This design was run with modified .lib files in place of the original ASAP7 PDK's. Gate delays, capacitances and power were changed (see the excerpt below), so these are not the results of the original ASAP7. The PDK's .lef, .gds and wire RC files are unchanged.

File: src/rtl/timekeeper_pkg.sv
// Shared types, limits and arithmetic helpers for the multi-alarm timekeeper.
// TIMEKEEPER_SNOOZE_EN adds the SNOOZED alarm state.
package timekeeper_pkg;

    typedef enum logic [1:0] {
        AL_OFF     = 2'd0,
        AL_ARMED   = 2'd1,
`ifdef TIMEKEEPER_SNOOZE_EN
        AL_SNOOZED = 2'd3,
`endif
        AL_RINGING = 2'd2
    } alarm_state_t;

    localparam int SEC_MAX  = 59;
    localparam int MIN_MAX  = 59;
    localparam int SNOOZE_S = 300;

    // Modular add of 0..2; the sum is always below twice the modulus.
    function automatic logic [6:0] wrap_add(input logic [6:0] val,
                                            input logic [1:0] inc,
                                            input logic [6:0] modulus);
        logic [6:0] sum_s;
        sum_s = val + {5'd0, inc};
        if (sum_s >= modulus) begin
            wrap_add = sum_s - modulus;
        end else begin
            wrap_add = sum_s;
        end
    endfunction

    function automatic logic [6:0] hour_modulus(input int mode_24h);
        hour_modulus = (mode_24h != 0) ? 7'd24 : 7'd12;
    endfunction

endpackage

File: src/rtl/alarm_channel.sv
// One alarm channel: alarm time, OFF/ARMED/RINGING state machine and tick counter.
// TIMEKEEPER_SNOOZE_EN adds the snooze input and the SNOOZED state.
module alarm_channel
    import timekeeper_pkg::*;
#(
    parameter int MODE_24H       = 0,
    parameter int RING_TIMEOUT_S = 60
) (
    input  logic       video_clk,
    input  logic       reset,
    input  logic       sec_tick,
    input  logic       sel,
    input  logic       al_inc_min,
    input  logic       al_inc_hr,
    input  logic       al_toggle,
    input  logic       dismiss,
`ifdef TIMEKEEPER_SNOOZE_EN
    input  logic       snooze,
`endif
    input  logic [4:0] next_hours,
    input  logic [5:0] next_minutes,
    input  logic [5:0] next_seconds,
    output logic       al_enabled,
    output logic       al_ringing
);

    localparam logic [6:0] HR_MOD = hour_modulus(MODE_24H);

    alarm_state_t state_r;
    alarm_state_t state_next_s;
    logic [4:0]   al_hr_r;
    logic [5:0]   al_min_r;
    logic [15:0]  cnt_r;
    logic         enabled_r;
    logic         ringing_r;
    logic         enabled_next_s;
    logic         ringing_next_s;
    logic         toggle_s;
    logic         match_s;
    logic         timeout_s;

    // Only a tick-driven arrival at hh:mm:00 counts as an alarm match.
    assign toggle_s  = sel && al_toggle;
    assign match_s   = sec_tick && (next_seconds == 6'd0) &&
                       (next_minutes == al_min_r) && (next_hours == al_hr_r);
    assign timeout_s = sec_tick && (cnt_r == 16'(RING_TIMEOUT_S - 1));

    // State register with registered flag outputs.
    always_ff @(posedge video_clk or posedge reset) begin
        if (reset) begin
            state_r   <= AL_OFF;
            enabled_r <= 1'b0;
            ringing_r <= 1'b0;
        end else begin
            state_r   <= state_next_s;
            enabled_r <= enabled_next_s;
            ringing_r <= ringing_next_s;
        end
    end

    // Next state: toggle outranks dismiss, snooze, timeout and match.
    always_comb begin
        state_next_s = state_r;
        if (toggle_s) begin
            state_next_s = (state_r == AL_OFF) ? AL_ARMED : AL_OFF;
        end else begin
            case (state_r)
                AL_OFF:   state_next_s = AL_OFF;
                AL_ARMED: state_next_s = match_s ? AL_RINGING : AL_ARMED;
                AL_RINGING: begin
                    if (dismiss) begin
                        state_next_s = AL_ARMED;
`ifdef TIMEKEEPER_SNOOZE_EN
                    end else if (snooze) begin
                        state_next_s = AL_SNOOZED;
`endif
                    end else if (timeout_s) begin
                        state_next_s = AL_ARMED;
                    end else begin
                        state_next_s = AL_RINGING;
                    end
                end
`ifdef TIMEKEEPER_SNOOZE_EN
                AL_SNOOZED: begin
                    if (dismiss) begin
                        state_next_s = AL_ARMED;
                    end else if (sec_tick && (cnt_r == 16'(SNOOZE_S - 1))) begin
                        state_next_s = AL_RINGING;
                    end else begin
                        state_next_s = AL_SNOOZED;
                    end
                end
`endif
                default:  state_next_s = AL_OFF;
            endcase
        end
    end

    // Output decode from the next state so the flags come straight off flops.
    always_comb begin
        enabled_next_s = (state_next_s != AL_OFF);
        ringing_next_s = (state_next_s == AL_RINGING);
    end

    // Seconds spent in the current ringing (or snoozed) stay; cleared on every transition.
    always_ff @(posedge video_clk or posedge reset) begin
        if (reset) begin
            cnt_r <= 16'd0;
        end else if (state_next_s != state_r) begin
            cnt_r <= 16'd0;
`ifdef TIMEKEEPER_SNOOZE_EN
        end else if (sec_tick && ((state_r == AL_RINGING) || (state_r == AL_SNOOZED))) begin
`else
        end else if (sec_tick && (state_r == AL_RINGING)) begin
`endif
            cnt_r <= cnt_r + 16'd1;
        end else begin
            cnt_r <= cnt_r;
        end
    end

    // Alarm time adjust; minutes never carry into hours.
    always_ff @(posedge video_clk or posedge reset) begin
        if (reset) begin
            al_hr_r  <= 5'd0;
            al_min_r <= 6'd0;
        end else begin
            if (sel && al_inc_min) begin
                al_min_r <= 6'(wrap_add({1'b0, al_min_r}, 2'd1, 7'(MIN_MAX + 1)));
            end
            if (sel && al_inc_hr) begin
                al_hr_r <= 5'(wrap_add({2'b00, al_hr_r}, 2'd1, HR_MOD));
            end
        end
    end

    assign al_enabled = enabled_r;
    assign al_ringing = ringing_r;

endmodule

File: src/rtl/multi_alarm_timekeeper.sv
// Time-of-day counter with NUM_ALARMS alarm channels and a gated buzzer.
// Define TIMEKEEPER_SNOOZE_EN to add the snooze input and SNOOZED alarm state.
module multi_alarm_timekeeper
    import timekeeper_pkg::*;
#(
    parameter int CLK_HZ         = 31_500_000,
    parameter int NUM_ALARMS     = 2,
    parameter int MODE_24H       = 0,
    parameter int BUZZ_HALF      = 5000,
    parameter int RING_TIMEOUT_S = 60
) (
    input  logic                  video_clk,
    input  logic                  reset,
    input  logic                  inc_sec,
    input  logic                  inc_min,
    input  logic                  inc_hr,
    input  logic [2:0]            al_sel,
    input  logic                  al_inc_min,
    input  logic                  al_inc_hr,
    input  logic                  al_toggle,
    input  logic                  dismiss,
`ifdef TIMEKEEPER_SNOOZE_EN
    input  logic                  snooze,
`endif
    output logic [5:0]            seconds,
    output logic [5:0]            minutes,
    output logic [4:0]            hours,
    output logic [NUM_ALARMS-1:0] al_enabled,
    output logic [NUM_ALARMS-1:0] al_ringing,
    output logic                  sec_tick,
    output logic                  half_sec,
    output logic                  buzzer_out
);

    localparam int         PS_W   = (CLK_HZ > 1) ? $clog2(CLK_HZ) : 1;
    localparam int         BZ_W   = (BUZZ_HALF > 1) ? $clog2(BUZZ_HALF) : 1;
    localparam logic [6:0] HR_MOD = hour_modulus(MODE_24H);

    logic [PS_W-1:0] prescale_r;
    logic [PS_W-1:0] prescale_next_s;
    logic            sec_tick_r;
    logic            half_sec_r;
    logic [5:0]      sec_r;
    logic [5:0]      min_r;
    logic [4:0]      hr_r;
    logic [5:0]      sec_next_s;
    logic [5:0]      min_next_s;
    logic [4:0]      hr_next_s;
    logic            carry_min_s;
    logic            carry_hr_s;
    logic [BZ_W-1:0] buzz_cnt_r;
    logic            buzzer_r;
    logic            buzz_active_s;

    always_comb begin
        if (prescale_r == PS_W'(CLK_HZ - 1)) begin
            prescale_next_s = {PS_W{1'b0}};
        end else begin
            prescale_next_s = prescale_r + PS_W'(1);
        end
    end

    // sec_tick and half_sec are registered from the next prescaler value so they
    // line up exactly with the prescaler count they describe.
    always_ff @(posedge video_clk or posedge reset) begin
        if (reset) begin
            prescale_r <= {PS_W{1'b0}};
            sec_tick_r <= 1'b0;
            half_sec_r <= 1'b0;
        end else begin
            prescale_r <= prescale_next_s;
            sec_tick_r <= (prescale_next_s == PS_W'(CLK_HZ - 1));
            half_sec_r <= (prescale_next_s >= PS_W'(CLK_HZ / 2));
        end
    end

    // Ticks ripple carries upward in one cycle; adjust pulses never carry.
    always_comb begin
        carry_min_s = sec_tick_r && (sec_r == 6'(SEC_MAX));
        carry_hr_s  = carry_min_s && (min_r == 6'(MIN_MAX));
        sec_next_s  = 6'(wrap_add({1'b0, sec_r}, {1'b0, sec_tick_r} + {1'b0, inc_sec}, 7'(SEC_MAX + 1)));
        min_next_s  = 6'(wrap_add({1'b0, min_r}, {1'b0, carry_min_s} + {1'b0, inc_min}, 7'(MIN_MAX + 1)));
        hr_next_s   = 5'(wrap_add({2'b00, hr_r}, {1'b0, carry_hr_s} + {1'b0, inc_hr}, HR_MOD));
    end

    always_ff @(posedge video_clk or posedge reset) begin
        if (reset) begin
            sec_r <= 6'd0;
            min_r <= 6'd0;
            hr_r  <= 5'd0;
        end else begin
            sec_r <= sec_next_s;
            min_r <= min_next_s;
            hr_r  <= hr_next_s;
        end
    end

    for (genvar i = 0; i < NUM_ALARMS; i++) begin : g_chan
        alarm_channel #(
            .MODE_24H       (MODE_24H),
            .RING_TIMEOUT_S (RING_TIMEOUT_S)
        ) u_chan (
            .video_clk    (video_clk),
            .reset        (reset),
            .sec_tick     (sec_tick_r),
            .sel          (al_sel == 3'(i)),
            .al_inc_min   (al_inc_min),
            .al_inc_hr    (al_inc_hr),
            .al_toggle    (al_toggle),
            .dismiss      (dismiss),
`ifdef TIMEKEEPER_SNOOZE_EN
            .snooze       (snooze),
`endif
            .next_hours   (hr_next_s),
            .next_minutes (min_next_s),
            .next_seconds (sec_next_s),
            .al_enabled   (al_enabled[i]),
            .al_ringing   (al_ringing[i])
        );
    end

    assign buzz_active_s = (|al_ringing) && half_sec_r;

    // Buzzer runs only in the high half-second while something rings.
    always_ff @(posedge video_clk or posedge reset) begin
        if (reset) begin
            buzz_cnt_r <= {BZ_W{1'b0}};
            buzzer_r   <= 1'b0;
        end else if (!buzz_active_s) begin
            buzz_cnt_r <= {BZ_W{1'b0}};
            buzzer_r   <= 1'b0;
        end else if (buzz_cnt_r == BZ_W'(BUZZ_HALF - 1)) begin
            buzz_cnt_r <= {BZ_W{1'b0}};
            buzzer_r   <= ~buzzer_r;
        end else begin
            buzz_cnt_r <= buzz_cnt_r + BZ_W'(1);
            buzzer_r   <= buzzer_r;
        end
    end

    assign seconds    = sec_r;
    assign minutes    = min_r;
    assign hours      = hr_r;
    assign sec_tick   = sec_tick_r;
    assign half_sec   = half_sec_r;
    assign buzzer_out = buzzer_r;

endmodule

File: config.mk
export PLATFORM = asap7
export DESIGN_NAME = multi_alarm_timekeeper
export DESIGN_NICKNAME = d
export VERILOG_FILES = /design/src/rtl/timekeeper_pkg.sv /design/src/rtl/alarm_channel.sv /design/src/rtl/multi_alarm_timekeeper.sv
export SDC_FILE = /design/constraint.sdc
export NUM_CORES = 1
export LEC_CHECK = 0
export BUFFER_PORTS_ARGS = -buffer_cell BUFx2_ASAP7_75t_R
export CAP_MARGIN = 20
export CELL_PAD_IN_SITES_DETAIL_PLACEMENT = 1
export CELL_PAD_IN_SITES_GLOBAL_PLACEMENT = 2
export CORE_ASPECT_RATIO = 1.25
export CORE_MARGIN = 1
export CORE_UTILIZATION = 25
export CORNER = TC
export CTS_CLUSTER_DIAMETER = 5
export DETAILED_ROUTE_END_ITERATION = 16
export PLACE_DENSITY = 0.52
export SLEW_MARGIN = 15
export SYNTH_ARGS = -nofsm -noshare
export SYNTH_HDL_FRONTEND = slang
export SYNTH_SLANG_ARGS = --single-unit
export TC_NLDM_LIB_FILES = /design/modified/asap7sc7p5t_AO_RVT_TT_nldm_211120.lib /design/modified/asap7sc7p5t_INVBUF_RVT_TT_nldm_220122.lib /design/modified/asap7sc7p5t_OA_RVT_TT_nldm_211120.lib /design/modified/asap7sc7p5t_SIMPLE_RVT_TT_nldm_211120.lib /design/modified/asap7sc7p5t_SEQ_RVT_TT_nldm_220123.lib
export TNS_END_PERCENT = 1
File: constraint.sdc
# times in ps, capacitances in fF
create_clock -name video_clk -period 1140 [get_ports video_clk]
set_input_delay 342 -clock video_clk [delete_from_list [all_inputs] [get_ports video_clk]]
set_output_delay 342 -clock video_clk [all_outputs]
set_load 1 [all_outputs]
File: asap7_excerpts/config.mk
# From asap7/config.mk (excerpt)
# The design's config.mk overrides what is set with ?=.
export DONT_USE_CELLS          = *x1p*_ASAP7* *xp*_ASAP7*
export DONT_USE_CELLS          += SDF* ICG*
export MIN_ROUTING_LAYER       ?= M2
export MIN_CLK_ROUTING_LAYER   ?= M4
export MAX_ROUTING_LAYER       ?= M7
File: asap7_excerpts/tech.lef
# From asap7/lef/asap7_tech_1x_201209.lef (excerpt)
LAYER M2
  TYPE ROUTING ;
  DIRECTION HORIZONTAL ;
  WIDTH 0.018 ;
  PITCH 0.045 0.036 ;
END M2
LAYER M3
  TYPE ROUTING ;
  DIRECTION VERTICAL ;
  PITCH 0.036 ;
  WIDTH 0.018 ;
END M3
LAYER M4
  TYPE ROUTING ;
  DIRECTION HORIZONTAL ;
  PITCH 0.048 ;
  WIDTH 0.024 ;
END M4
LAYER M5
  TYPE ROUTING ;
  DIRECTION VERTICAL ;
  PITCH 0.048 ;
  WIDTH 0.024 ;
END M5
LAYER M6
  TYPE ROUTING ;
  DIRECTION HORIZONTAL ;
  PITCH 0.064 ;
  WIDTH 0.032 ;
END M6
LAYER M7
  TYPE ROUTING ;
  DIRECTION VERTICAL ;
  PITCH 0.064 ;
  WIDTH 0.032 ;
  TYPE ROUTING ;
  DIRECTION VERTICAL ;
END M7
# From asap7/lef/asap7sc7p5t_28_R_1x_220121a.lef (excerpt)
SITE asap7sc7p5t
  CLASS CORE ;
  SIZE 0.054 BY 0.270 ;
END asap7sc7p5t
File: asap7_excerpts/setRC.tcl
# From asap7/setRC.tcl (excerpt)
# kohm/um and fF/um, for estimates until the routed wires are extracted.
set_layer_rc -layer M2 -resistance 4.62311E-02 -capacitance 1.84542E-01
set_layer_rc -layer M3 -resistance 3.63251E-02 -capacitance 1.53955E-01
set_layer_rc -layer M4 -resistance 2.03083E-02 -capacitance 1.89434E-01
set_layer_rc -layer M5 -resistance 1.93005E-02 -capacitance 1.71593E-01
set_layer_rc -layer M6 -resistance 1.18619E-02 -capacitance 1.76146E-01
set_layer_rc -layer M7 -resistance 1.25311E-02 -capacitance 1.47030E-01
set_wire_rc -signal -resistance 3.23151E-02 -capacitance 1.73323E-01
set_wire_rc -clock -resistance 5.13971E-02 -capacitance 1.44549E-01
File: asap7_excerpts/modified/cells.lib
/* Modified .lib (not the original ASAP7 values) */
/* An excerpt, not the whole library; the values are the modified ones that the flow read. Cells:
   for some kinds of gate, the type with the most total area after synthesis of the first run. It
   also covers part of the worst setup path after synthesis of the first run. Delay tables are given
   for some arcs of that path, cut to the rows and columns near its slews and loads. Where several
   tables fit an arc's edges, the slowest sets its delay; tables that set no delay on this path are
   left out. Further tables are examples, with their first few index points only. Units and nominal
   conditions, the same in each file, are given once. Everything else is left out. */
/* /design/modified/asap7sc7p5t_AO_RVT_TT_nldm_211120.lib (modified) */
library (asap7sc7p5t_AO_RVT_TT_nldm_211120) {
  delay_model : table_lookup;
  capacitive_load_unit (1,ff);
  leakage_power_unit : "1pW";
  time_unit : "1ps";
  voltage_unit : "1V";
  input_threshold_pct_fall : 50;
  input_threshold_pct_rise : 50;
  nom_voltage : 0.7;
  output_threshold_pct_fall : 50;
  output_threshold_pct_rise : 50;
  slew_lower_threshold_pct_fall : 10;
  slew_lower_threshold_pct_rise : 10;
  slew_upper_threshold_pct_fall : 90;
  slew_upper_threshold_pct_rise : 90;
  lu_table_template (delay_template_7x7_x1) {
    variable_1 : input_net_transition;
    variable_2 : total_output_net_capacitance;
  }
  cell (AO211x2_ASAP7_75t_R) {
    area : 0.23328;
    pin (Y) {
      direction : output;
      function : "(A1 * A2) + (B) + (C)";
      timing () {
        related_pin : "A2";
        timing_sense : positive_unate;
        timing_type : combinational;
        cell_fall (delay_template_7x7_x1) {
          index_1 ("20, 40");
          index_2 ("1.44, 2.88");
          values ( \
            "20.8466, 23.477", \
            "23.554, 26.2266" \
          );
        }
      }
    }
    pin (A1) {
      direction : input;
      capacitance : 0.696582;
    }
    pin (A2) {
      direction : input;
      capacitance : 0.65634;
    }
    pin (B) {
      direction : input;
      capacitance : 0.631503;
    }
    pin (C) {
      direction : input;
      capacitance : 0.662099;
    }
  }
  cell (AO21x1_ASAP7_75t_R) {
    area : 0.08748;
    leakage_power () {
      value : 109.2;
    }
    pin (Y) {
      direction : output;
      function : "(A1 * A2) + (B)";
    }
    pin (A1) {
      direction : input;
      capacitance : 0.428139;
    }
    pin (A2) {
      direction : input;
      capacitance : 0.438915;
    }
    pin (B) {
      direction : input;
      capacitance : 0.439467;
    }
  }
}
/* /design/modified/asap7sc7p5t_INVBUF_RVT_TT_nldm_220122.lib (modified) */
library (asap7sc7p5t_INVBUF_RVT_TT_nldm_211120) {
  lu_table_template (delay_template_7x7_x1) {
    variable_1 : input_net_transition;
    variable_2 : total_output_net_capacitance;
  }
  cell (BUFx2_ASAP7_75t_R) {
    area : 0.0729;
    leakage_power () {
      value : 115.962;
    }
    pin (Y) {
      direction : output;
      function : "A";
      timing () {
        related_pin : "A";
        timing_sense : positive_unate;
        timing_type : combinational;
        cell_fall (delay_template_7x7_x1) {
          index_1 ("20, 40");
          index_2 ("2.88, 5.76");
          values ( \
            "30.3056, 36.1775", \
            "37.7664, 43.7374" \
          );
        }
      }
    }
    pin (A) {
      direction : input;
      capacitance : 0.544965;
    }
  }
  cell (INVx1_ASAP7_75t_R) {
    area : 0.04374;
    leakage_power () {
      value : 86.97;
    }
    pin (Y) {
      direction : output;
      function : "!A";
      timing () {
        related_pin : "A";
        timing_sense : negative_unate;
        timing_type : combinational;
        cell_fall (delay_template_7x7_x1) {
          index_1 ("5, 10, 20, 40, 80, 160, 320");
          index_2 ("1.44, 2.88, 5.76");
          values ( \
            "9.57169, 14.909, 25.563", \
            "11.5819, 16.914, 27.5301", \
            "15.2467, 20.9779, 31.5746", \
            "20.3178, 28.0248, 39.9559", \
            "27.0384, 37.8441, 53.7424", \
            "35.6123, 50.5767, 72.6503", \
            "46.1687, 66.787, 97.2743" \
          );
        }
      }
    }
    pin (A) {
      direction : input;
      capacitance : 0.502142;
    }
  }
}
/* /design/modified/asap7sc7p5t_OA_RVT_TT_nldm_211120.lib (modified) */
library (asap7sc7p5t_OA_RVT_TT_nldm_211120) {
  lu_table_template (delay_template_7x7_x1) {
    variable_1 : input_net_transition;
    variable_2 : total_output_net_capacitance;
  }
  cell (OA211x2_ASAP7_75t_R) {
    area : 0.11664;
    pin (Y) {
      direction : output;
      function : "(A1 * B * C) + (A2 * B * C)";
      timing () {
        related_pin : "A2";
        timing_sense : positive_unate;
        timing_type : combinational;
        cell_fall (delay_template_7x7_x1) {
          index_1 ("10, 20, 40");
          index_2 ("1.44, 2.88");
          values ( \
            "35.518, 39.7932", \
            "38.657, 42.9275", \
            "45.8503, 50.0679" \
          );
        }
      }
    }
    pin (A1) {
      direction : input;
      capacitance : 0.483211;
    }
    pin (A2) {
      direction : input;
      capacitance : 0.511739;
    }
    pin (B) {
      direction : input;
      capacitance : 0.389874;
    }
    pin (C) {
      direction : input;
      capacitance : 0.400409;
    }
  }
  cell (OA21x2_ASAP7_75t_R) {
    area : 0.10206;
    leakage_power () {
      value : 229.39;
    }
    pin (Y) {
      direction : output;
      function : "(A1 * B) + (A2 * B)";
    }
    pin (A1) {
      direction : input;
      capacitance : 0.549137;
    }
    pin (A2) {
      direction : input;
      capacitance : 0.579042;
    }
    pin (B) {
      direction : input;
      capacitance : 0.566927;
    }
  }
  cell (OA31x2_ASAP7_75t_R) {
    area : 0.2187;
    pin (Y) {
      direction : output;
      function : "(A1 * B1) + (A2 * B1) + (A3 * B1)";
      timing () {
        related_pin : "A2";
        timing_sense : positive_unate;
        timing_type : combinational;
        cell_fall (delay_template_7x7_x1) {
          index_1 ("5, 10");
          index_2 ("2.88, 5.76");
          values ( \
            "29.6166, 35.8801", \
            "30.9744, 37.2588" \
          );
        }
      }
    }
    pin (A1) {
      direction : input;
      capacitance : 0.872938;
    }
    pin (A2) {
      direction : input;
      capacitance : 0.877454;
    }
    pin (A3) {
      direction : input;
      capacitance : 1.053;
    }
    pin (B1) {
      direction : input;
      capacitance : 0.496782;
    }
  }
}
/* /design/modified/asap7sc7p5t_SIMPLE_RVT_TT_nldm_211120.lib (modified) */
library (asap7sc7p5t_SIMPLE_RVT_TT_nldm_211120) {
  lu_table_template (delay_template_7x7_x1) {
    variable_1 : input_net_transition;
    variable_2 : total_output_net_capacitance;
  }
  power_lut_template (power_template_7x7_x1) {
    variable_1 : input_transition_time;
    variable_2 : total_output_net_capacitance;
  }
  cell (AND3x1_ASAP7_75t_R) {
    area : 0.08748;
    leakage_power () {
      value : 181.368;
    }
    pin (Y) {
      direction : output;
      function : "(A * B * C)";
      timing () {
        related_pin : "A";
        timing_sense : positive_unate;
        timing_type : combinational;
        cell_rise (delay_template_7x7_x1) {
          index_1 ("5, 10, 20");
          index_2 ("0.72, 1.44");
          values ( \
            "15.7703, 18.4936", \
            "16.7033, 19.4607", \
            "18.7669, 21.445" \
          );
        }
      }
    }
    pin (A) {
      direction : input;
      capacitance : 0.513087;
    }
    pin (B) {
      direction : input;
      capacitance : 0.481123;
    }
    pin (C) {
      direction : input;
      capacitance : 0.480492;
    }
  }
  cell (FAx1_ASAP7_75t_R) {
    area : 0.20412;
    leakage_power () {
      value : 222.798;
    }
    pin (CON) {
      direction : output;
      function : "(!A * !B) + (!A * !CI) + (!B * !CI)";
      timing () {
        related_pin : "A";
        timing_sense : negative_unate;
        timing_type : combinational;
        when : "(B * !CI)";
        cell_rise (delay_template_7x7_x1) {
          index_1 ("10, 20");
          index_2 ("1.44, 2.88, 5.76");
          values ( \
            "30.2858, 43.0806, 68.6228", \
            "33.55, 46.3958, 71.9624" \
          );
        }
      }
    }
    pin (SN) {
      direction : output;
      function : "(A * B * !CI) + (A * !B * CI) + (!A * B * CI) + (!A * !B * !CI)";
    }
    pin (A) {
      direction : input;
      capacitance : 1.49811;
    }
    pin (B) {
      direction : input;
      capacitance : 1.6373;
    }
    pin (CI) {
      direction : input;
      capacitance : 1.22546;
    }
  }
  cell (NAND2x1_ASAP7_75t_R) {
    area : 0.08748;
    leakage_power () {
      value : 163.312;
    }
    pin (Y) {
      direction : output;
      function : "(!A) + (!B)";
      timing () {
        related_pin : "A";
        timing_sense : negative_unate;
        timing_type : combinational;
        cell_rise (delay_template_7x7_x1) {
          index_1 ("5, 10");
          index_2 ("0.72, 1.44, 2.88");
          values ( \
            "10.1696, 13.0745, 18.7403", \
            "11.8506, 14.8509, 20.4979" \
          );
        }
      }
    }
    pin (A) {
      direction : input;
      capacitance : 1.01989;
    }
    pin (B) {
      direction : input;
      capacitance : 1.02004;
    }
  }
  cell (NOR2x1_ASAP7_75t_R) {
    area : 0.08748;
    leakage_power () {
      value : 155.919;
    }
    pin (Y) {
      direction : output;
      function : "(!A * !B)";
      timing () {
        related_pin : "A";
        timing_sense : negative_unate;
        timing_type : combinational;
        cell_rise (delay_template_7x7_x1) {
          index_1 ("5, 10, 20");
          index_2 ("0.72, 1.44, 2.88");
          values ( \
            "6.7422, 8.78036, 12.7955", \
            "7.83449, 9.88874, 13.9248", \
            "9.56874, 11.8546, 15.9123" \
          );
        }
      }
    }
    pin (A) {
      direction : input;
      capacitance : 1.00136;
    }
    pin (B) {
      direction : input;
      capacitance : 1.01718;
    }
  }
  cell (OR3x1_ASAP7_75t_R) {
    area : 0.08748;
    leakage_power () {
      value : 142.253;
    }
    pin (Y) {
      direction : output;
      function : "(A) + (B) + (C)";
      timing () {
        related_pin : "C";
        timing_sense : positive_unate;
        timing_type : combinational;
        cell_fall (delay_template_7x7_x1) {
          index_1 ("20, 40, 80");
          index_2 ("0.72, 1.44, 2.88");
          values ( \
            "40.1996, 44.833, 52.4771", \
            "44.957, 49.6361, 57.333", \
            "51.769, 56.6469, 64.6111" \
          );
        }
      }
      internal_power () {
        related_pin : "C";
        rise_power (power_template_7x7_x1) {
          index_1 ("5, 10, 20");
          index_2 ("0.72, 1.44, 2.88");
          values ( \
            "0.062789, 0.065416, 0.0676825", \
            "0.0604739, 0.0630521, 0.06573", \
            "0.0580643, 0.0600803, 0.0622835" \
          );
        }
      }
    }
    pin (A) {
      direction : input;
      capacitance : 0.644745;
    }
    pin (B) {
      direction : input;
      capacitance : 0.602838;
    }
    pin (C) {
      direction : input;
      capacitance : 0.603149;
    }
  }
  cell (TIEHIx1_ASAP7_75t_R) {
    area : 0.04374;
    leakage_power () {
      value : 1.54323;
    }
    pin (H) {
      direction : output;
      function : "1";
    }
  }
  cell (XOR2x2_ASAP7_75t_R) {
    area : 0.16038;
    leakage_power () {
      value : 325.441;
    }
    pin (Y) {
      direction : output;
      function : "(A * !B) + (!A * B)";
      timing () {
        related_pin : "A";
        timing_sense : positive_unate;
        timing_type : combinational;
        when : "!B";
        cell_rise (delay_template_7x7_x1) {
          index_1 ("5, 10, 20");
          index_2 ("1.44, 2.88, 5.76");
          values ( \
            "16.3501, 19.123, 23.8753", \
            "17.2063, 19.9773, 24.7296", \
            "18.7939, 21.552, 26.2877" \
          );
        }
      }
      internal_power () {
        related_pin : "B";
        when : "!A";
        rise_power (power_template_7x7_x1) {
          index_1 ("5, 10");
          index_2 ("1.44, 2.88");
          values ( \
            "0.190137, 0.196083", \
            "0.187446, 0.19372" \
          );
        }
      }
    }
    pin (A) {
      direction : input;
      capacitance : 0.764295;
    }
    pin (B) {
      direction : input;
      capacitance : 0.806786;
    }
  }
}
/* /design/modified/asap7sc7p5t_SEQ_RVT_TT_nldm_220123.lib (modified) */
library (asap7sc7p5t_SEQ_RVT_TT_nldm_220123) {
  lu_table_template (delay_template_7x7) {
    variable_1 : input_net_transition;
    variable_2 : total_output_net_capacitance;
  }
  power_lut_template (passive_power_template_7x1) {
    variable_1 : input_transition_time;
  }
  cell (DFFASRHQNx1_ASAP7_75t_R) {
    area : 0.37908;
    leakage_power () {
      value : 522.285;
    }
    pin (QN) {
      direction : output;
      function : "IQN";
      timing () {
        related_pin : "CLK";
        timing_sense : non_unate;
        timing_type : rising_edge;
        cell_rise (delay_template_7x7) {
          index_1 ("5, 10, 20");
          index_2 ("0.72, 1.44, 2.88");
          values ( \
            "40.5159, 44.6134, 51.3513", \
            "41.8785, 45.9745, 52.717", \
            "44.5292, 48.639, 55.3742" \
          );
        }
      }
    }
    pin (CLK) {
      direction : input;
      capacitance : 0.532334;
      internal_power () {
        when : "(!D * !RESETN * !SETN * !QN)";
        rise_power (passive_power_template_7x1) {
          index_1 ("5, 10");
          values ( \
            "0.280365, 0.277313" \
          );
        }
      }
    }
    pin (D) {
      direction : input;
      capacitance : 0.645931;
    }
    pin (RESETN) {
      direction : input;
      capacitance : 0.850758;
    }
    pin (SETN) {
      direction : input;
      capacitance : 1.24137;
    }
    ff (IQN,IQNN) {
      clear : "!SETN";
      clocked_on : "CLK";
      next_state : "!D";
      preset : "!RESETN";
    }
  }
}
Results with the modified .lib:
After elaboration in Yosys (flattened, before gate mapping)
Cells that the tools add are included.
{"block": "totals", "ff_bits": 120, "input_bits": 12, "out_inout_bits": 24}
{"block": "op_classes", "eq_ne": 21, "add_sub_neg": 21, "n_reduce_logical": 27, "mux": 28, "order_cmp": 8, "bitwise_logic": 1}
{"op": "$mux W16", "n": 4}
{"op": "$eq A25 B25 Y1 const B", "n": 2}
{"op": "$add A16 B1 Y16 const B", "n": 2}
{"op": "$eq A16 B6 Y1 const B", "n": 2}
{"op": "$ge A7 B6 Y1 const B", "n": 4}
{"op": "$mux W13", "n": 2}
{"op": "$add A25 B1 Y25 const B", "n": 1}
{"op": "$ge A25 B24 Y1 const B", "n": 1}
{"op": "$mux W25", "n": 1}
{"op": "$mux W6", "n": 4}
{"op": "$sub A6 B6 Y6 const B", "n": 4}
{"op": "$ge A6 B4 Y1 const B", "n": 3}
{"op": "$logic_and A1 B1 Y1", "n": 18}
{"op": "$mux W2", "n": 8}
{"op": "$mux W5", "n": 3}
{"op": "$sub A5 B4 Y5 const B", "n": 3}
{"op": "$add A6 B1 Y7 const B", "n": 2}
{"op": "$add A6 B2 Y7", "n": 2}
{"op": "$add A13 B1 Y13 const B", "n": 1}
{"op": "$eq A13 B13 Y1 const B", "n": 1}
{"op": "$add A5 B1 Y6 const B", "n": 2}
{"op": "$eq A6 B6 Y1", "n": 2}
{"op": "$eq A6 B6 Y1 const B", "n": 2}
{"op": "$eq A5 B5 Y1", "n": 2}
{"op": "15 further kinds", "n": 30}

Longest topological paths before layout
Gate-level depths: netlist of the first run.
{"block": "depth", "word_depth": 14, "depth_mapped": 13}

Modules after synthesis
From an unflattened synthesis of the first run, not the netlist that was laid out.
{"block": "hier_totals", "hier_cells": 679, "hier_area_um2": 99.844}
{"mod": "alarm_channel", "seq_area_each_um2": 11.372, "area_each_um2": 26.229, "cells_per_inst": 177, "instances": 2}
{"mod": "multi_alarm_timekeeper", "seq_area_each_um2": 21.987, "area_each_um2": 47.385, "cells_per_inst": 325, "instances": 1}

Worst setup path after synthesis of the first run
OpenSTA, ideal clock, no wires.
{"block": "synth_path", "path_type": "in2reg", "from": "input port inc_min", "to": "register g_chan[0].u_chan.cnt_r[0]", "required_time_ps": 1133.4, "slack_ps": 437.2, "t_arrival_ps": 696.2, "setup_time_ps": 6.6, "stages": 10, "n_path_buf": 1, "cell_sequence": "INVx1 -> FAx1 -> INVx1 -> OR3x1 -> OA21x2 -> OR3x1 -> AO211x2 -> OA31x2 -> BUFx2 -> OA211x2"}
{"block": "synth_between", "elab_chain_cells": 12, "elab_cells_between_ends": 14, "cone_classes": "3 x add/sub; 1 x order compare; 2 x eq/ne; 5 x mux; 3 x reduce/logical"}
{"element": "start: declaration", "line_no": "multi_alarm_timekeeper.sv:15", "source": "input logic inc_min,"}
{"element": "$add A1 B1 Y2 (*)", "line_no": "multi_alarm_timekeeper.sv:82", "source": "min_next_s = 6'(wrap_add({1'b0, min_r}, {1'b0, carry_min_s} + {1'b0, inc_min}, 7'(MIN_MAX + 1)));"}
{"element": "$add A6 B2 Y7 (*)", "line_no": "timekeeper_pkg.sv:23", "source": "sum_s = val + {5'd0, inc};"}
{"element": "$sub A6 B6 Y6 / $ge A7 B6 Y1 (equally long branches)", "line_no": "timekeeper_pkg.sv:25, timekeeper_pkg.sv:24"}
{"element": "$mux W6 (*)", "line_no": "timekeeper_pkg.sv:24", "source": "if (sum_s >= modulus) begin"}
{"element": "$eq A6 B6 Y1 (*)", "line_no": "alarm_channel.sv:45", "source": "(next_minutes == al_min_r) && (next_hours == al_hr_r);"}
{"element": "$logic_and A1 B1 Y1 (*)", "line_no": "alarm_channel.sv:44", "source": "assign match_s = sec_tick && (next_seconds == 6'd0) &&"}
{"element": "$logic_and A1 B1 Y1 (*)", "line_no": "alarm_channel.sv:45"}
{"element": "$mux W2 (*)", "line_no": "alarm_channel.sv:69", "source": "AL_ARMED: state_next_s = match_s ? AL_RINGING : AL_ARMED;"}
{"element": "$pmux W2 S2 (*)", "line_no": "alarm_channel.sv:67", "source": "case (state_r)"}
{"element": "$mux W2 (*)", "line_no": "alarm_channel.sv:64", "source": "if (toggle_s) begin"}
{"element": "$ne A2 B2 Y1 (*)", "line_no": "alarm_channel.sv:109", "source": "end else if (state_next_s != state_r) begin"}
{"element": "$mux W16 / $reduce_bool A2 Y1 (equally long branches)"}
{"element": "end signal: assignment", "line_no": "alarm_channel.sv:116", "source": "cnt_r <= cnt_r + 16'd1;"}
{"element": "end signal: assignment", "line_no": "alarm_channel.sv:118", "source": "cnt_r <= cnt_r;"}
{"element": "end: declaration", "line_no": "alarm_channel.sv:33", "source": "logic [15:0] cnt_r;"}
Mark *: on every way between the ends. The rest lies on a longest branch, timed or not.
A chain may end at the register's enable or synchronous reset.

Final worst setup path of the first run
{"block": "layout_path", "from": "input port inc_min", "to": "register g_chan[0].u_chan.cnt_r[7]"}
The elaborated chain is that of the path after synthesis.

The excerpt's cells in the synthesized netlist of the first run
{"cell": "DFFASRHQNx1", "n": 118, "total_area_um2": 44.731}
{"cell": "XOR2x2", "n": 32, "total_area_um2": 5.132}
{"cell": "OR3x1", "n": 55, "total_area_um2": 4.811}
{"cell": "AND3x1", "n": 43, "total_area_um2": 3.762}
{"cell": "OA21x2", "n": 36, "total_area_um2": 3.674}
{"cell": "NAND2x1", "n": 37, "total_area_um2": 3.237}
{"cell": "OA211x2", "n": 27, "total_area_um2": 3.149}
{"cell": "INVx1", "n": 65, "total_area_um2": 2.843}
{"cell": "BUFx2", "n": 28, "total_area_um2": 2.041}
{"cell": "AO21x1", "n": 23, "total_area_um2": 2.012}
{"cell": "NOR2x1", "n": 18, "total_area_um2": 1.575}
{"cell": "OA31x2", "n": 5, "total_area_um2": 1.094}
{"cell": "AO211x2", "n": 3, "total_area_um2": 0.700}
{"cell": "FAx1", "n": 3, "total_area_um2": 0.612}
{"cell": "TIEHIx1", "n": 1, "total_area_um2": 0.044}
{"cell": "types not in the excerpt (25)", "n": 208, "total_area_um2": 24.844}
{"cell": "total", "n": 702, "total_area_um2": 104.262}

Cell delays on the worst setup path before layout of the first run
OpenSTA, ideal clock, no wires.
{"block": "synth_path_start", "path_type": "in2reg", "port_arrival_ps": 342.0}
{"cell": "INVx1", "arc": "A to Y", "edges": "rise to fall", "input_slew_ps": 0.0, "fanout": 1, "load_cap_fF": 1.50, "arc_delay_ps": 7.8}
{"cell": "FAx1", "arc": "A to CON", "edges": "fall to rise", "input_slew_ps": 12.7, "fanout": 9, "load_cap_fF": 4.33, "arc_delay_ps": 56.8}
{"cell": "INVx1", "arc": "A to Y", "edges": "rise to fall", "input_slew_ps": 105.9, "fanout": 4, "load_cap_fF": 2.14, "arc_delay_ps": 35.7}
{"cell": "OR3x1", "arc": "C to Y", "edges": "fall to fall", "input_slew_ps": 41.4, "fanout": 2, "load_cap_fF": 0.89, "arc_delay_ps": 46.3}
{"cell": "OA21x2", "arc": "A2 to Y", "edges": "fall to fall", "input_slew_ps": 17.7, "fanout": 5, "load_cap_fF": 4.11, "arc_delay_ps": 36.1}
{"cell": "OR3x1", "arc": "C to Y", "edges": "fall to fall", "input_slew_ps": 21.9, "fanout": 2, "load_cap_fF": 1.35, "arc_delay_ps": 44.7}
{"cell": "AO211x2", "arc": "A2 to Y", "edges": "fall to fall", "input_slew_ps": 21.1, "fanout": 1, "load_cap_fF": 0.88, "arc_delay_ps": 20.0}
{"cell": "OA31x2", "arc": "A2 to Y", "edges": "fall to fall", "input_slew_ps": 6.8, "fanout": 7, "load_cap_fF": 3.62, "arc_delay_ps": 31.7}
{"cell": "BUFx2", "arc": "A to Y", "edges": "fall to fall", "input_slew_ps": 22.5, "fanout": 10, "load_cap_fF": 5.52, "arc_delay_ps": 36.6}
{"cell": "OA211x2", "arc": "A2 to Y", "edges": "fall to fall", "input_slew_ps": 26.0, "fanout": 1, "load_cap_fF": 0.64, "arc_delay_ps": 38.5}
{"block": "synth_capture", "t_arrival_ps": 696.2, "required_time_ps": 1133.4, "slack_ps": 437.2}

Results with the modified .lib:
==> results.md, run 1 <==
* CTS Buf Count at 17
* RD Place Congestion at 0.538
* Remaining DRCs at 0
* Sequential area share after synthesis at 42.9%
* DR vias/cell at 6.94
* Sw frac at 39.1%
* Most numerous cell in the Yosys netlist: DFFASRHQNx1
* Final Cycle Share at 57.7%
* Mapped Area at 104 µm²
* Hold path depth at 0
* Die Footprint at 503 µm²
* Sw Pwr at 0.192 mW
* Unrepaired setup endpoints after global routing: no
* # port buffers at 35
* CP startpoint kind: input port
* Grt peak-use layer: M2
* Crit path arrival time at 736 ps
* Status: finished clean
* Crit path kind: in -> reg
* Max IR drop VDD at 0.00128 V
* Power Total at 0.491 mW
* Tmin final at 657 ps
* CTS Sinks at 118
* Hold_buf cts at 0
* Yosys Warn Count at 1
* Later-pin clock latency in the skew report at 94 ps
* Total setup buffers inserted after CTS at 0
* Max-slew violation count at 0
* Power density over the cells at 3990 nW/µm²
* Core box area at 413 µm²
* CTS Root Cell: BUFx8
* H-Tree Depth at 4
* Largest net degree at the start of global routing at 100
* First-pass GRT wire length at 3.67 mm
* TritonRoute pass-1 iters at 3
* Post-DRT Antenna Nets at 0
* R2r setup slk at 496 ps
* CP max FO at 16
* CP Cell Sequence: BUFx2 > INVx1 > FAx1 > INVx1 > OR3x1 > OA21x2 > OR3x1 > AO211x2 > OA31x2 > OA211x2
* Critical path's largest stage delay at 67 ps
* Ys async rst share at 100%
* Library cells used by synthesis at 40
* Post-place setup slack at 400 ps
* Tot GR Track Use at 5.75%
* Peak Freq at 1520 MHz
* Worst r2r src: seconds[5]$_DFF_PP0_
* Area leader, netlist: DFFASRHQNx1
* Relative slew slack at 58.3%
* Post-synth top flop: DFFASRHQNx1
* DR WL/cell at 2.26 µm
* P_leak at 128 nW
* M4 Use GR at 1.78%
* GR Overflow Total at 0
* Worst-path clk slew at 15 ps
* M2 Track Usage GR at 12.8%
* R2R Path End: g_chan[1].u_chan.cnt_r[1]$_DFFE_PP0P_
* HPWL Detailed at 1.68 mm
* CP max stage cell: FAx1
* Logic pwr share at 31.7%
* Total wire length at 2.32 mm
* Worst r2r path cells at 11
* Post_cts resized at 0
* Area Overhead vs Synth at 18.1%
* Hold WC Path Type: reg -> reg
* Initial Util at 25.3%
* Top cells by count, synth: DFFASRHQNx1, INVx1, OR3x1, AND3x1, NAND2x1
* Max clock buf depth at 2
* Vias in the first global route at 6887
* Synth Instances at 702
* Placed cell area at 114 µm²
* Cells after DPL at 990
* Worst-Margin Slew at 133 ps
* CTS tree: done
* Worst setup startpoint: inc_min
* FF+latch count, synth at 118
* Antenna cells at 0
* Clock skew at 8.83 ps
* Synth top area cells: DFFASRHQNx1, XOR2x2, XNOR2x2
* # rows at 84
* Internal at 0.299 mW
* Avg Cell Area, Syn at 0.149 µm²
* Setup tns final at 0 ps
* Via count at 7102
* Die H at 24.8 µm
* M3 usage at 11.8%
* Hold Fails Final Rpt at 0
* Final worst setup slack at 483 ps
* Final setup vio count at 0
* Worst Path Required at 1218 ps
* Worst Hold Path EP: prescale_r[0]$_DFF_PP0_
* Share of cells above drive strength 1 at 29.8%
* Flop pwr share at 32.8%
* Hold slack at 51.8 ps
* Die X at 20.3 µm
* Number of I/O pins at 36
* Max Cap Violations at 0
* Type of destination of the critical path: flip-flop
* Layout Cells excl Fill at 1024
* Final core utilization at 29.8%
* Hold Crit Start: prescale_r[0]$_DFF_PP0_
* Clock power share at 35.5%
* Final #Nets at 858
* DR iter-0 viols at 116
* Synth top area share at 42.9%
* Cell area after layout at 123 µm²
==> flip-flops by register name, indices dropped and copies added, names as in the netlist <==
register and count:
buzz_cnt_r 13, buzzer_out 1, g_chan.u_chan.al_enabled 2, g_chan.u_chan.al_hr_r 10, g_chan.u_chan.al_min_r 12, g_chan.u_chan.al_ringing 2
g_chan.u_chan.cnt_r 32, g_chan.u_chan.state_r 2, half_sec 1, hours 5, minutes 6, prescale_r 25
sec_tick 1, seconds 6
==> layout make-up <==
cell class / count / area [µm²]
Multi-Input combinational cell: 485 / 54.0
Clock buffer: 19 / 5.54
Clock inverter: 13 / 2.30
Inverter: 65 / 2.89
Tie cell: 118 / 5.16
Fill cell: 2155 / 290
Timing Repair Buffer: 38 / 3.57
Tap cell: 168 / 4.90
Sequential cell: 118 / 44.7
==> per-layer routing <==
metal	routed length [µm]	up-vias	part of all wire, %
M1	-	2648	-
M2	973	4193	42
M3	1180	226	51
M4	121	35	5.2
M5	45	0	1.9
M6	0	0	0
M7	0	-	0
==> power by group through the flow <==
| stage | sequential, mW | combinational (mW) | clock (mW) |
|---|---|---|---|
| 4_1_cts | 0.161 | 0.156 | 0.178 |
| 6_report | 0.161 | 0.156 | 0.174 |
| 2_1_floorplan | 0.147 | 0.146 | 0 |
| 3_5_place_dp | 0.163 | 0.156 | 0 |
| 3_3_place_gp | 0.163 | 0.153 | 0 |
| 5_1_grt | 0.164 | 0.165 | 0.183 |
==> worst max path at each step <==
stage | endpoint | slack (ps) | cells past startpoint
3_5_place_dp | g_chan[0].u_chan.cnt_r[7]$_DFFE_PP0P_ | 400 | 10
3_3_place_gp | g_chan[0].u_chan.cnt_r[8]$_DFFE_PP0P_ | 407 | 10
5_1_grt | g_chan[0].u_chan.cnt_r[7]$_DFFE_PP0P_ | 467 | 10
6_report | g_chan[0].u_chan.cnt_r[7]$_DFFE_PP0P_ | 483 | 10
2_1_floorplan | buzz_cnt_r[0]$_DFF_PP0_ | 371 | 1
4_1_cts | g_chan[0].u_chan.cnt_r[7]$_DFFE_PP0P_ | 488 | 10
==> layout by cell type (no fill, tap or decap), types with 4 or more instances in the layout <==
master       instances
BUFx2               35
NOR3x1               4
NOR2x1              18
AO21x1              23
AOI211x1             4
OA31x2               5
OA21x2              36
OA211x2             27
AND2x2              18
OR4x1               29
INVx1               64
BUFx16f             16
OR3x1               55
XNOR2x2             31
AND5x1               7
OR2x2               21
TIEHIx1            118
AND4x1              18
NAND2x1             37
OR5x1               15
OAI21x1             28
AND3x1              43
AOI21x1              7
XOR2x2              32
DFFASRHQNx1        118
==> critical path: cells and delay by family <==
kind	cells	cell delay, ps
AO/OA/AOI/OAI	4	155
buffers and inverters	3	69
AND/OR/NAND/NOR	2	97
adder cells (fa/ha/maj)	1	67
==> kinds of logic after synthesis <==
| kind of cell | Yosys count | synth area share, % |
|---|---|---|
| fa+ha+maj | 5 | 0.839 |
| simple gates | 273 | 25.0 |
| other cells | 1 | 0.0420 |
| xor+xnor | 63 | 9.69 |
| buf+inv | 98 | 5.27 |
| compound gates | 144 | 16.2 |
| flops | 118 | 42.9 |
Power figures use the tool's default switching activity.
==> run 2: changes to the inputs <==
--- a/config.mk
+++ b/config.mk
@@ -5,6 +5,7 @@
 export SDC_FILE = /design/constraint.sdc
 export NUM_CORES = 1
 export LEC_CHECK = 0
+export ABC_AREA = 1
 export BUFFER_PORTS_ARGS = -buffer_cell BUFx2_ASAP7_75t_R
 export CAP_MARGIN = 20
 export CELL_PAD_IN_SITES_DETAIL_PLACEMENT = 1
@@ -15,7 +16,7 @@
 export CORNER = TC
 export CTS_CLUSTER_DIAMETER = 5
 export DETAILED_ROUTE_END_ITERATION = 16
-export PLACE_DENSITY = 0.52
+export PLACE_DENSITY = 0.53
 export SLEW_MARGIN = 15
 export SYNTH_ARGS = -nofsm -noshare
 export SYNTH_HDL_FRONTEND = slang
==> constraint.sdc (replaced) <==
# times in ps, capacitances in fF
create_clock -name video_clk -period 665 [get_ports video_clk]
set_input_delay 199.5 -clock video_clk [delete_from_list [all_inputs] [get_ports video_clk]]
set_output_delay 199.5 -clock video_clk [all_outputs]
set_load 1 [all_outputs]
Results with the modified .lib:
==> run 2 against run 1 <==
  * Register-to-register slack worse by 290 ps
  * Synthesized area is 5.7% higher
  * First-iteration DRC count is 27% higher
  * Design area is 4.4% higher
  * Critical endpoint is now g_chan[0].u_chan.cnt_r[12]$_DFFE_PP0P_
  * Clock skew is 0.54 ps lower
  * Hold slack worse by 6.3 ps
  * Highest routed layer unchanged
  * Clock-buffer cell count is 10 higher
  * Non-clock buffer count is 1 lower
  * Utilization is 0.30 points lower
  * Synthesized cell count is 14% higher
  * Via count is 4.5% lower
  * Critical path depth is 5 higher
==> results.md, run 2 <==
* Hold path depth at 0
* Synth Instances at 798
* Crit path kind: in -> reg
* CTS Buf Count at 17
* Worst-Margin Slew at 214 ps
* Power Total at 0.810 mW
* Avg Cell Area, Syn at 0.138 µm²
* Die Footprint at 529 µm²
* Worst r2r src: seconds[5]$_DFF_PP0_
* Hold Fails Final Rpt at 0
* Max Cap Violations at 0
* Peak Freq at 2150 MHz
* DR iter-0 viols at 147
* Area leader, netlist: DFFASRHQNx1
* Internal at 0.504 mW
* Area of the multi-input gates at 56.1 µm²
* R2r setup slk at 207 ps
* Number of I/O pins at 36
* Logic pwr share at 35.2%
* RD Place Congestion at 0.523
* Crit path arrival time at 541 ps
* Remaining DRCs at 0
* Flop pwr share at 28.9%
* Worst-path clk slew at 14 ps
* Tmin final at 465 ps
* DR WL M3 at 1.20 mm
* Later-pin clock latency in the skew report at 93 ps
* Largest net degree at the start of global routing at 65
* Biggest regs: g_chan.u_chan.cnt_r x32, prescale_r x25, buzz_cnt_r x13
* First-pass GRT wire length at 3.57 mm
* Setup tns final at 0 ps
* CTS Sinks at 118
* Total setup buffers inserted after CTS at 0
* GR Overflow Total at 0
* Critical path's largest stage delay at 59 ps
* CTS tree: done
* Most numerous cell in the Yosys netlist: INVx1
* CP max stage cell: XOR2x2
* Unrepaired setup endpoints after global routing: no
* Post-DRT Antenna Nets at 0
* Tot GR Track Use at 5.43%
* Synth top area share at 40.6%
* H-Tree Depth at 4
* M4 wire len at 66 µm
* FF/Latch Area at 44.7 µm²
* Worst Hold Path EP: prescale_r[0]$_DFF_PP0_
* Antenna cells at 0
* Filler Cells Inserted at 2335
* CTS Root Cell: BUFx8
* DR WL/cell at 1.94 µm
* Yosys Warn Count at 1
* Post-synth top flop: DFFASRHQNx1
* Max clock buf depth at 2
* Worst Path Required at 741 ps
* HPWL Detailed at 1.69 mm
* Relative slew slack at 33.2%
* Max layer used: M5
* # port buffers at 35
* FF+latch count, synth at 118
* Via count at 6781
* Share of cells above drive strength 1 at 24.6%
* Sw Pwr at 0.306 mW
* Clock skew at 8.29 ps
* Total wire length at 2.23 mm
* Reg with most FFs: g_chan.u_chan.cnt_r
* Most frequent cells in the layout: INVx1, DFFASRHQNx1, TIEHIx1
* Final Cycle Share at 69.9%
* DR vias/cell at 5.92
* TritonRoute pass-1 iters at 4
* Sw frac at 37.8%
* # rows at 86
* Die X at 20.8 µm
* Sequential area share after synthesis at 40.6%
* Core box area at 435 µm²
* Final setup vio count at 0
* Max IR drop VDD at 0.00223 V
* Area Overhead vs Synth at 16.6%
* Clock power share at 36.0%
* P_leak at 140 nW
* CP startpoint kind: input port
* Type of destination of the critical path: flip-flop
* R2R Path End: g_chan[0].u_chan.cnt_r[12]$_DFFE_PP0P_
* CP max FO at 16
* Most common cell after layout, fill and taps aside: INVx1
* Hold Crit Start: prescale_r[0]$_DFF_PP0_
* Hold WC Path Type: reg -> reg
* Synth top area cells: DFFASRHQNx1, XOR2x2, NOR3x1
* Hold_buf cts at 0
* Worst r2r path cells at 16
* Die H at 25.5 µm
* Max reg flops at 32
* Ys async rst share at 100%
* Status: finished clean
* Mapped Area at 110 µm²
* Cell mode on critical path: NOR3x1
* CP Cell Sequence: BUFx2 > INVx1 > FAx1 > INVx1 > NOR3x1 > NOR3x1 > NOR2x1 > AND2x2 > XOR2x2 > NAND2x1 > NOR3x1 > AOI21x1 > NOR2x2 > XOR2x2 > NOR3x1
* Initial Util at 25.3%
* Library cells used by synthesis at 35
* Max-slew violation count at 0
* Top cells by count, synth: INVx1, DFFASRHQNx1, AND3x1, NOR2x1, XOR2x2
* Post_cts resized at 0
* Final #Nets at 976
* Vias in the first global route at 6889
* Power density over the cells at 6310 nW/µm²
* Wl on M2 at 914 µm
[run 2: cell families (layout without fill, tap and decap cells)]
| group | after synthesis | after routing | synth area share [%] |
|---|---|---|---|
| xor gates and xnor gates | 76 | 76 | 11.1 |
| and+or+nand+nor | 315 | 315 | 29.2 |
| AOI/OAI and AO/OA | 101 | 101 | 10.1 |
| DFF | 118 | 118 | 40.6 |
| other | 1 | 118 | 0.0397 |
| adders and majority gates | 3 | 3 | 0.556 |
| buffers and inverters | 184 | 242 | 8.40 |
[run 2: worst max-delay path: cells and delay by family]
family | cells | cell delay, ps
buffers and inverters | 3 | 63
AOI/OAI and AO/OA | 1 | 13
adders and majority gates | 1 | 52
and+or+nand+nor | 8 | 127
xor gates and xnor gates | 2 | 79
[run 2: how the worst max path moves through the flow]
stage / start / endpoint / slack (ps) / depth (start not counted)
3_3_place_gp: inc_min / g_chan[0].u_chan.cnt_r[13]$_DFFE_PP0P_ / 116 / 15
4_1_cts: seconds[5]$_DFF_PP0_ / g_chan[0].u_chan.cnt_r[10]$_DFFE_PP0P_ / 201 / 16
6_report: inc_min / g_chan[0].u_chan.cnt_r[12]$_DFFE_PP0P_ / 200 / 15
3_5_place_dp: inc_min / g_chan[0].u_chan.cnt_r[10]$_DFFE_PP0P_ / 112 / 15
5_1_grt: seconds[5]$_DFF_PP0_ / g_chan[0].u_chan.cnt_r[10]$_DFFE_PP0P_ / 176 / 16
2_1_floorplan: reset / buzz_cnt_r[0]$_DFF_PP0_ / 38 / 1
[run 2: power groups by stage]
stage | clock network (mW) | registers [mW] | logic (mW)
final | 0.292 | 0.234 | 0.285
after global placement | 0 | 0.238 | 0.290
after detailed placement | 0 | 0.238 | 0.291
after CTS | 0.299 | 0.235 | 0.291
after global routing | 0.307 | 0.237 | 0.305
after floorplan | 0 | 0.230 | 0.258
[run 2: layout make-up]
type	instances	area share [%]
multi-input cells	495	43.7
flip-flops and latches	118	34.8
inverters	174	6.15
clock buffers	29	5.08
tie cells	118	4.02
well taps	172	3.90
repair buffers	37	2.21
clock inverters	2	0.113
[run 2: through the flow]
| stage | instance area [µm²] | hold slack [ps] | worst slack [ps] | util [%] | cells |
|---|---|---|---|---|---|
| after floorplan | 115 | 42.0 | 38.1 | - | 915 |
| after global placement | 122 | 44.3 | 116 | 28.0 | 1114 |
| after detailed placement | 122 | 45.4 | 112 | 28.0 | 1114 |
| after CTS | 128 | 46.3 | 201 | 29.5 | 1145 |
| after global routing | 128 | 47.5 | 176 | 29.5 | 1145 |
| final | 128 | 45.6 | 200 | 29.5 | 1145 |
[run 2: per-layer routing]
| metal | up-vias | GRT usage, % |
|---|---|---|
| M2 | 3903 | 11.3 |
| M1 | 2724 | - |
| M3 | 120 | 11.8 |
| M6 | 0 | 0 |
| M4 | 34 | 1.34 |
| M5 | 0 | 1.78 |
| M7 | - | 0 |
==> run 3: changes to the inputs <==
--- a/config.mk
+++ b/config.mk
@@ -16,7 +16,7 @@
 export CORNER = TC
 export CTS_CLUSTER_DIAMETER = 5
 export DETAILED_ROUTE_END_ITERATION = 16
-export PLACE_DENSITY = 0.53
+export PLACE_DENSITY = 0.55
 export SLEW_MARGIN = 15
 export SYNTH_ARGS = -nofsm -noshare
 export SYNTH_HDL_FRONTEND = slang
==> constraint.sdc (replaced) <==
# times in ps, capacitances in fF
create_clock -name video_clk -period 379 [get_ports video_clk]
set_input_delay 113.7 -clock video_clk [delete_from_list [all_inputs] [get_ports video_clk]]
set_output_delay 113.7 -clock video_clk [all_outputs]
set_load 1 [all_outputs]
Results with the modified .lib:
==> run 3 against run 2 <==
  * Design area grew 3.9%
  * Non-clock buffer count grew 46
  * Sequential power grew 69%
  * The run now ends with setup timing unresolved
  * Clock power grew 74%
  * Sequential share of layout area shrank 1.3 points
  * First-iteration DRC count shrank 29%
  * Clock skew shrank 0.83 ps
  * Largest power group is now combinational cells
  * Via count grew 2.2%
  * Sequential cell count is the same
  * Worst setup slack lost 220 ps
==> results.md, run 3 (synthesized netlist as in run 2, its figures left out) <==
* Biggest regs: g_chan.u_chan.cnt_r x32, prescale_r x25, buzz_cnt_r x13
* Most frequent cells in the layout: INVx1, DFFASRHQNx1, TIEHIx1
* Initial Util at 25.3%
* Die X at 20.8 µm
* CP max FO at 7
* Hold path depth at 0
* H-Tree Depth at 4
* Worst-Margin Slew at 133 ps
* Area of the multi-input gates at 56.5 µm²
* Via count at 6932
* Max reg flops at 32
* Remaining DRCs at 0
* Worst r2r src: minutes[3]$_DFF_PP0_
* Placed cell area at 125 µm²
* Area Overhead vs Synth at 21.1%
* Max Cap Violations at 0
* Worst r2r path cells at 17
* Worst setup startpoint: minutes[3]$_DFF_PP0_
* RD Place Congestion at 0.543
* Unrepaired setup endpoints after global routing: yes
* Worst Path Required at 452 ps
* Die H at 25.5 µm
* GR Overflow Total at 0
* Later-pin clock latency in the skew report at 92 ps
* Post-DRT Antenna Nets at 0
* Type of destination of the critical path: flip-flop
* Max-slew violation count at 0
* # rows at 86
* FF/Latch Area at 44.7 µm²
* CTS Root Cell: BUFx8
* Tmin final at 395 ps
* Share of cells above drive strength 1 at 28.6%
* DR WL/cell at 1.84 µm
* Critical path endpoint: g_chan[1].u_chan.cnt_r[8]$_DFFE_PP0P_
* Final Cycle Share at 104%
* Power Total at 1.51 mW
* TritonRoute pass-1 iters at 3
* Hold Fails Final Rpt at 0
* Final #Nets at 1022
* DR vias/cell at 5.83
* Vias in the first global route at 6911
* Final worst setup slack at -15.8 ps
* # port buffers at 35
* CTS tree: done
* Reg with most FFs: g_chan.u_chan.cnt_r
* Hold WC Path Type: reg -> reg
* Filler Cells Inserted at 2384
* Max clock buf depth at 2
* CTS Buf Count at 17
* CTS Sinks at 118
* Peak Freq at 2530 MHz
* Worst-path clk slew at 15 ps
* First-pass GRT wire length at 3.54 mm
* Tot GR Track Use at 5.34%
* Post-place setup slack at -78.7 ps
* Status: finished with violations
* P_leak at 148 nW
* Relative slew slack at 58.4%
* Most common cell after layout, fill and taps aside: INVx1
* Max IR drop VDD at 0.00413 V
* Crit path kind: reg -> reg
* Die Footprint at 529 µm²
* Failing checks: setup timing
* Final setup vio count at 33
* Clock skew at 7.47 ps
* Antenna cells at 0
* R2r setup slk at -16 ps
* Power density over the cells at 11300 nW/µm²
* Crit path arrival time at 467 ps
* Core box area at 435 µm²
* Number of I/O pins at 36
* HPWL Detailed at 1.71 mm
* DR iter-0 viols at 105
* R2R Path End: g_chan[1].u_chan.cnt_r[8]$_DFFE_PP0P_
* Cell area after layout at 133 µm²
* Largest net degree at the start of global routing at 40
* Total wire length at 2.19 mm
* CP startpoint kind: flip-flop
[run 3: cell types whose count changed in the layout (fill, tap and decap cells not counted), moves of 2 or more]
| cell | delta |
|---|---|
| BUFx2 | -3 |
| INVx5 | +3 |
| BUFx3 | +37 |
| INVx2 | +3 |
| NAND2x1 | -2 |
| NAND2x2 | +2 |
| INVx6 | +3 |
| BUFx4f | -4 |
| BUFx6f | +8 |
| INVx1 | -3 |
[run 3: critical path, stage by stage (launching register included)]
cell	delay [ps]
DFFASRHQNx1	53
NOR2x1	15
AND4x1	27
NAND2x2	10
FAx1	62
BUFx3	31
XOR2x2	22
NAND2x2	12
NOR3x1	9
NAND2x1	16
NOR3x1	9
AND3x1	15
AOI21x1	10
INVx2	8
AOI21x1	10
XOR2x2	25
BUFx6f	28
NOR3x1	9
[run 3: area by class of cell]
class,instances,area share (%)
multi-input cells,495,42.3
clock buffers,22,4.38
well taps,172,3.76
clock inverters,8,0.601
flip-flops and latches,118,33.5
tie cells,118,3.87
inverters,174,5.95
repair buffers,83,5.58
[run 3: repair_timing]
action,in CTS,in global routing
setup endpoints to repair,35,35
hold buffers,0,0
pin swaps,20,9
setup buffers,16,0
gates resized for setup,9,1
[run 3: worst min-delay path by stage]
stage                              from                  endpoint
6_report        prescale_r[0]$_DFF_PP0_   prescale_r[0]$_DFF_PP0_
3_5_place_dp    prescale_r[0]$_DFF_PP0_   prescale_r[0]$_DFF_PP0_
3_3_place_gp    prescale_r[0]$_DFF_PP0_   prescale_r[0]$_DFF_PP0_
5_1_grt         prescale_r[0]$_DFF_PP0_   prescale_r[0]$_DFF_PP0_
4_1_cts        prescale_r[23]$_DFF_PP0_  prescale_r[23]$_DFF_PP0_
2_1_floorplan   prescale_r[0]$_DFF_PP0_   prescale_r[0]$_DFF_PP0_
[run 3: per-layer routing]
metal	vias to the layer above	wire, µm	GRT usage [%]
M4	37	70	1.36
M1	2815	-	-
M3	122	1170	11.5
M2	3958	895	11.2
M5	0	52	1.78
M6	0	0	0
M7	-	0	0
[run 3: where the power goes]
part	internal [mW]	total [mW]	switching [mW]
Sequential	0.350	0.395	0.0447
Combinational	0.283	0.609	0.326
Clock	0.307	0.507	0.201
Total	0.940	1.51	0.572
[run 3: through the flow]
step	TNS (ps)	instances	hold WS, ps	util (%)
floorplan	-1088	915	42.0	-
global placement	-2490	1144	44.2	28.6
detailed placement	-2520	1144	44.7	28.6
CTS	-682	1190	45.7	30.7
global route	-1073	1190	47.0	30.7
finish	-381	1190	45.5	30.7
